$ cat src/rtl/led_sweep_monitor_if.sv
// Bus between the LED flasher side (master) and the sweep monitor (slave):
// observed LED pattern and error clear in, monitor status out.
interface led_sweep_monitor_if #(
  parameter int unsigned N_LED = 16,
  parameter int unsigned LVL_W = 5
);
  logic [N_LED-1:0] led_state;
  logic             err_clr;
  logic [LVL_W-1:0] level;
  logic [1:0]       dir_state;
  logic             turn_pulse;
  logic [LVL_W-1:0] turn_level;
  logic             sweep_done;
  logic             pat_err;
  logic             step_err;
  logic             err_sticky;
  logic [7:0]       err_cnt;

  modport master (
    output led_state, err_clr,
    input  level, dir_state, turn_pulse, turn_level, sweep_done,
           pat_err, step_err, err_sticky, err_cnt
  );

  modport slave (
    input  led_state, err_clr,
    output level, dir_state, turn_pulse, turn_level, sweep_done,
           pat_err, step_err, err_sticky, err_cnt
  );
endinterface

$ cat src/rtl/led_sweep_monitor.sv
// Watches a thermometer-coded LED bus, tracks the sweep direction and flags
// malformed patterns and level jumps. Optional error counter: LED_SWEEP_MONITOR_ERRCNT_EN.
module led_sweep_monitor #(
  parameter int unsigned N_LED = 16,
  parameter int unsigned LVL_W = 5
) (
  input logic                clk,
  input logic                rst,
  led_sweep_monitor_if.slave bus
);
  localparam int unsigned XW = LVL_W + 1;

  typedef enum logic [1:0] {
    IDLE = 2'b00,
    RISE = 2'b01,
    FALL = 2'b10,
    HOLD = 2'b11
  } dir_e;

  dir_e             dir_q, dir_d;
  logic [LVL_W-1:0] level_q, level_d;
  logic [LVL_W-1:0] turn_level_q, turn_level_d;
  logic             turn_pulse_q, turn_pulse_d;
  logic             sweep_done_q, sweep_done_d;
  logic             pat_err_q, pat_err_d;
  logic             step_err_q, step_err_d;
  logic             err_sticky_q, err_sticky_d;

  logic [LVL_W-1:0] k;
  logic             valid;
  logic [XW-1:0]    k_x, lvl_x;

  // Thermometer check: x & (x+1) is zero only for contiguous ones from bit 0.
  always_comb begin
    valid = ((bus.led_state & (bus.led_state + N_LED'(1))) == '0);
    k = '0;
    for (int unsigned i = 0; i < N_LED; i++) begin
      k = k + LVL_W'(bus.led_state[i]);
    end
    k_x   = {1'b0, k};
    lvl_x = {1'b0, level_q};
  end

  always_comb begin
    dir_d        = dir_q;
    level_d      = level_q;
    turn_level_d = turn_level_q;
    turn_pulse_d = 1'b0;
    sweep_done_d = 1'b0;
    pat_err_d    = 1'b0;
    step_err_d   = 1'b0;

    if (!valid) begin
      pat_err_d = 1'b1;
    end else begin
      level_d = k;
      if (k_x == lvl_x + XW'(1)) begin
        dir_d = RISE;
      end else if (k_x + XW'(1) == lvl_x) begin
        if (dir_q == RISE) begin
          turn_pulse_d = 1'b1;
          turn_level_d = level_q;
        end
        // A fall that lands on zero ends the sweep instead of staying in FALL.
        if (k == '0) begin
          dir_d        = IDLE;
          sweep_done_d = (dir_q == FALL);
        end else begin
          dir_d = FALL;
        end
      end else if (k == level_q) begin
        dir_d = (k == '0) ? IDLE : HOLD;
      end else begin
        step_err_d = 1'b1;
        dir_d      = (k == '0) ? IDLE : HOLD;
      end
    end

    if (pat_err_d || step_err_d) begin
      err_sticky_d = 1'b1;
    end else if (bus.err_clr) begin
      err_sticky_d = 1'b0;
    end else begin
      err_sticky_d = err_sticky_q;
    end
  end

  always_ff @(posedge clk or posedge rst) begin
    if (rst) begin
      dir_q        <= IDLE;
      level_q      <= '0;
      turn_level_q <= '0;
      turn_pulse_q <= 1'b0;
      sweep_done_q <= 1'b0;
      pat_err_q    <= 1'b0;
      step_err_q   <= 1'b0;
      err_sticky_q <= 1'b0;
    end else begin
      dir_q        <= dir_d;
      level_q      <= level_d;
      turn_level_q <= turn_level_d;
      turn_pulse_q <= turn_pulse_d;
      sweep_done_q <= sweep_done_d;
      pat_err_q    <= pat_err_d;
      step_err_q   <= step_err_d;
      err_sticky_q <= err_sticky_d;
    end
  end

`ifdef LED_SWEEP_MONITOR_ERRCNT_EN
  logic [7:0] err_cnt_q, err_cnt_d;

  // A new error wins over err_clr; a saturated counter stays at 255.
  always_comb begin
    err_cnt_d = err_cnt_q;
    if (pat_err_d || step_err_d) begin
      if (err_cnt_q != '1) err_cnt_d = err_cnt_q + 8'd1;
    end else if (bus.err_clr) begin
      err_cnt_d = '0;
    end
  end

  always_ff @(posedge clk or posedge rst) begin
    if (rst) err_cnt_q <= '0;
    else     err_cnt_q <= err_cnt_d;
  end

  assign bus.err_cnt = err_cnt_q;
`else
  assign bus.err_cnt = '0;
`endif

  assign bus.level      = level_q;
  assign bus.dir_state  = dir_q;
  assign bus.turn_pulse = turn_pulse_q;
  assign bus.turn_level = turn_level_q;
  assign bus.sweep_done = sweep_done_q;
  assign bus.pat_err    = pat_err_q;
  assign bus.step_err   = step_err_q;
  assign bus.err_sticky = err_sticky_q;
endmodule

$ cat src/flat_wrapper.sv
// flat-port wrapper written by rule: the top's interface ports become plain ports
module led_sweep_monitor_flat 
#(
  parameter int unsigned N_LED = 16,
  parameter int unsigned LVL_W = 5
)
  (clk, rst, bus_led_state, bus_err_clr, bus_level, bus_dir_state, bus_turn_pulse, bus_turn_level, bus_sweep_done, bus_pat_err, bus_step_err, bus_err_sticky, bus_err_cnt);
  led_sweep_monitor_if #(.N_LED(N_LED), .LVL_W(LVL_W)) bus_i ();
  input logic clk;
  input logic rst;
  input wire logic [$bits(bus_i.led_state)-1:0] bus_led_state;
  input wire logic [$bits(bus_i.err_clr)-1:0] bus_err_clr;
  output wire logic [$bits(bus_i.level)-1:0] bus_level;
  output wire logic [$bits(bus_i.dir_state)-1:0] bus_dir_state;
  output wire logic [$bits(bus_i.turn_pulse)-1:0] bus_turn_pulse;
  output wire logic [$bits(bus_i.turn_level)-1:0] bus_turn_level;
  output wire logic [$bits(bus_i.sweep_done)-1:0] bus_sweep_done;
  output wire logic [$bits(bus_i.pat_err)-1:0] bus_pat_err;
  output wire logic [$bits(bus_i.step_err)-1:0] bus_step_err;
  output wire logic [$bits(bus_i.err_sticky)-1:0] bus_err_sticky;
  output wire logic [$bits(bus_i.err_cnt)-1:0] bus_err_cnt;
  assign bus_i.led_state = bus_led_state;
  assign bus_i.err_clr = bus_err_clr;
  assign bus_level = bus_i.level;
  assign bus_dir_state = bus_i.dir_state;
  assign bus_turn_pulse = bus_i.turn_pulse;
  assign bus_turn_level = bus_i.turn_level;
  assign bus_sweep_done = bus_i.sweep_done;
  assign bus_pat_err = bus_i.pat_err;
  assign bus_step_err = bus_i.step_err;
  assign bus_err_sticky = bus_i.err_sticky;
  assign bus_err_cnt = bus_i.err_cnt;
  led_sweep_monitor #(.N_LED(N_LED), .LVL_W(LVL_W)) u_core (.clk(clk), .rst(rst), .bus(bus_i));
endmodule
$ cat config.mk
export PLATFORM = ihp-sg13g2
export DESIGN_NAME = led_sweep_monitor_flat
export DESIGN_NICKNAME = d
export VERILOG_FILES = /design/src/rtl/led_sweep_monitor_if.sv /design/src/rtl/led_sweep_monitor.sv /design/src/flat_wrapper.sv
export SDC_FILE = /design/constraint.sdc
export NUM_CORES = 1
export LEC_CHECK = 0
export BUFFER_PORTS_ARGS = -buffer_cell sg13g2_buf_2
export CAP_MARGIN = 30
export CORE_ASPECT_RATIO = 1.5
export CORE_MARGIN = 20
export CORE_UTILIZATION = 44
export DETAILED_ROUTE_END_ITERATION = 6
export GPL_TIMING_DRIVEN = 0
export PLACE_DENSITY = 0.62
export SLEW_MARGIN = 20
export SYNTH_ARGS = -nofsm -noshare
export SYNTH_HDL_FRONTEND = slang
export SYNTH_SLANG_ARGS = --single-unit
$ cat constraint.sdc
create_clock -name clk -period 9.43 [get_ports clk]
set_clock_uncertainty 0.2 [all_clocks]
set_input_delay 1.886 -clock clk [delete_from_list [all_inputs] [get_ports clk]]
set_output_delay 1.886 -clock clk [all_outputs]
set_load 0.05 [all_outputs]
==> metrics <==
outcome complete, no violations; TritonCTS clock tree done; RSZ-0062 raised after global routing no; initial antenna violation count 0; post-CTS sizing 0; Die Wd 120 um; vias per cell 6.56; Pwr Density 86.9 mW/mm^2; max frequency 189 MHz; busiest grt layer Metal2; gr ovfl total 0; first-pass GRT wire length 15.0 mm; critical path, cell by cell buf_8, buf_1, xor2_1, xnor2_1, xnor2_1, xnor2_1, o21ai_1, nand2_2, a221oi_1, a22oi_1, buf_4, buf_1, mux2_2, xnor2_1, mux2_2, nor4_2, mux2_1; worst reg-to-reg path cell count 10; CTS root buf buf_4; Sink Count 17; PortBufs 31; Final HPWL DP 8.11 mm; Seq/Total Area, Yosys 20.0%; normalized max-slew margin 85.9%; CP Launch Type input pin; drt first pass iters 4; Max Slew Vio Count 0; Yosys reg bits 17; Syn Inst Count 338; Initial Util 46.5%; pins over their fanout limit 0; grt Metal4 use 0%; die footprint 0.0190 mm^2; hold buffer count at CTS 0; row count 30; WL per Instance 24.1 um; worst-path cell with the longest stage delay xnor2_1; global-route track usage on Metal2 20.9%; synthesized area per cell 12.4 um^2; RD Place Congestion 0.497; all-layer global routing usage 6.89%; Max H-tree Level 2; Worst-Skew Late Latency 0.18 ns; Tap Count 0; Critical Path Fanout Max 8; vias in the first global route 2412; MaxCap Viol Count 0; Top Family by Delay on Critical Path XOR/XNOR gates; Setup crit end kind flop; Final Critical Period 5.30 ns; share of cells above drive strength 1 14.7%; nets 413; cell mode on critical path xnor2_1; post-CTS setup repair buffer count 0; Worst-path clk slew 0.04 ns; largest net degree at the start of global routing 9; critical path arrival 5.17 ns; drt drc 0; area grow syn2layout 12.0%; Synth cell types 37; worst hold path type flop to flop; Pwr Total 406 uW; Metal3 Use GR 8.19%; Buf/Inv on CP 4; YS warnings 1; Critical Path RT 9.30 ns; Mapped Area 0.00417 mm^2; Critical Path Stages 17; post-route ant nets 0; VDD IR max 3200 uV; Core ar. 0.00898 mm^2; # setup viols final 0; CTS buffer count 5; Lkg Pwr 0.284 uW; DIE HEIGHT 159 um; 1st-iter DRT viols 159; Max clock buf depth 2; total number of vias 2593; slew at the pin with the worst max-slew slack 0.355 ns; Fin. Hold Viols 0; Worst Setup Path Type input pin to flop; hold path depth 2; I/O pin cnt 44; TNS Setup 0 ns; max incr delay on CP 0.33 ns; Final Cycle Share 56.2%; final wirelength 9.54 mm; ANT cells 0
## synth_stat cells (all sizes together)
cell type | number | area [um^2]
nor2 | 35 | 258
o21ai | 32 | 290
nand2 | 31 | 232
a21oi | 22 | 210
inv | 19 | 103
nor3 | 19 | 180
xnor2 | 19 | 276
buf | 17 | 189
dfrbpq | 17 | 833
mux2 | 15 | 276
nand4 | 15 | 163
and2 | 13 | 118
nor4 | 13 | 196
a22oi | 12 | 130
nand3 | 10 | 90.7
and4 | 8 | 118
a221oi | 7 | 102
xor2 | 6 | 87.1
and3 | 5 | 63.5
nand2b | 5 | 45.4
a21o | 4 | 50.8
or3 | 4 | 50.8
nor2b | 3 | 27.2
or4 | 3 | 43.5
nand3b | 2 | 25.4
or2 | 1 | 9.07
tielo | 1 | 7.26
## flip-flops by register name (all words and copies together), names as in the netlist
register               count
u_core.bus.dir_state       2
u_core.bus.err_sticky      1
u_core.bus.level           5
u_core.bus.pat_err         1
u_core.bus.step_err        1
u_core.bus.sweep_done      1
u_core.bus.turn_level      5
u_core.bus.turn_pulse      1
## final cells by class
cell class | instances | area (um^2)
Fill cell | 560 | 4310
Multi-Input combinational cell | 284 | 3040
Sequential cell | 17 | 833
Timing Repair Buffer | 42 | 361
Buffer | 17 | 189
Inverter | 19 | 103
Clock buffer | 5 | 72.6
Tie cell | 8 | 58.1
Clock inverter | 3 | 16.3
## stage by stage
step	setup slack [ns]	std cells	util [%]	area, um^2	hold WS (ns)
global route	3.84	395	52.1	4680	0.124
finish	4.13	395	52.1	4680	0.114
CTS	4.11	395	52.1	4680	0.118
detailed placement	3.91	387	51.1	4590	0.106
global placement	4.24	376	50.2	4510	0.0978
floorplan	4.77	345	-	4230	0.224
## cells by family (layout without fill, tap and decap cells)
group	after synthesis	in the layout	share of synthesized area, %
AO/OA/AOI/OAI	77	77	18.8
XOR/XNOR	25	25	8.69
buffers and inverters	36	86	7.00
flip-flops	17	17	20.0
multiplexers	15	15	6.61
other	1	8	0.174
AND/OR/NAND/NOR	167	167	38.8
## power by group
part | internal, uW | switching (uW)
registers | 107 | 5.77
logic | 96.4 | 159
clock network | 20.4 | 17.0
## layer usage
metal / vias to the layer above / wire (um)
Metal3: 77 / 3360
Metal5: - / 5
Metal1: 1341 / -
Metal2: 1173 / 5770
Metal4: 2 / 405
## path summary, 6_finish.rpt
path | start | endpoint | slack (ns)
min | u_core.bus.dir_state[1] | u_core.bus.sweep_done | 0.11
min in group asynchronous | rst | u_core.bus.step_err | 1.77
min reg2reg | u_core.bus.dir_state[1] | u_core.bus.sweep_done | 0.11
max | bus_led_state[6] | u_core.bus.turn_level[3] | 4.13
max reg2reg | u_core.bus.level[2] | u_core.bus.turn_level[3] | 7.32
max in group asynchronous | rst | u_core.bus.pat_err | 6.72
## tightest hold or removal path, cell delays in order, from the launching register on
cell	delay (ns)
dfrbpq_1	0.20
nand3b_1	0.05
nor2_1	0.03
## cell usage in the layout (no fill, tap or decap), types with 10 or more instances in the layout
master	netlist	final
nor2_1	34	34
buf_2	2	33
o21ai_1	32	32
nand2_1	29	29
inv_1	19	22
a21oi_1	20	20
buf_1	9	20
xnor2_1	19	19
nor3_1	18	18
dfrbpq_1	17	17
nand4_1	15	15
and2_1	13	13
mux2_1	13	13
a22oi_1	12	12
nand3_1	10	10
No activity file was read; power rests on OpenSTA's default activity.
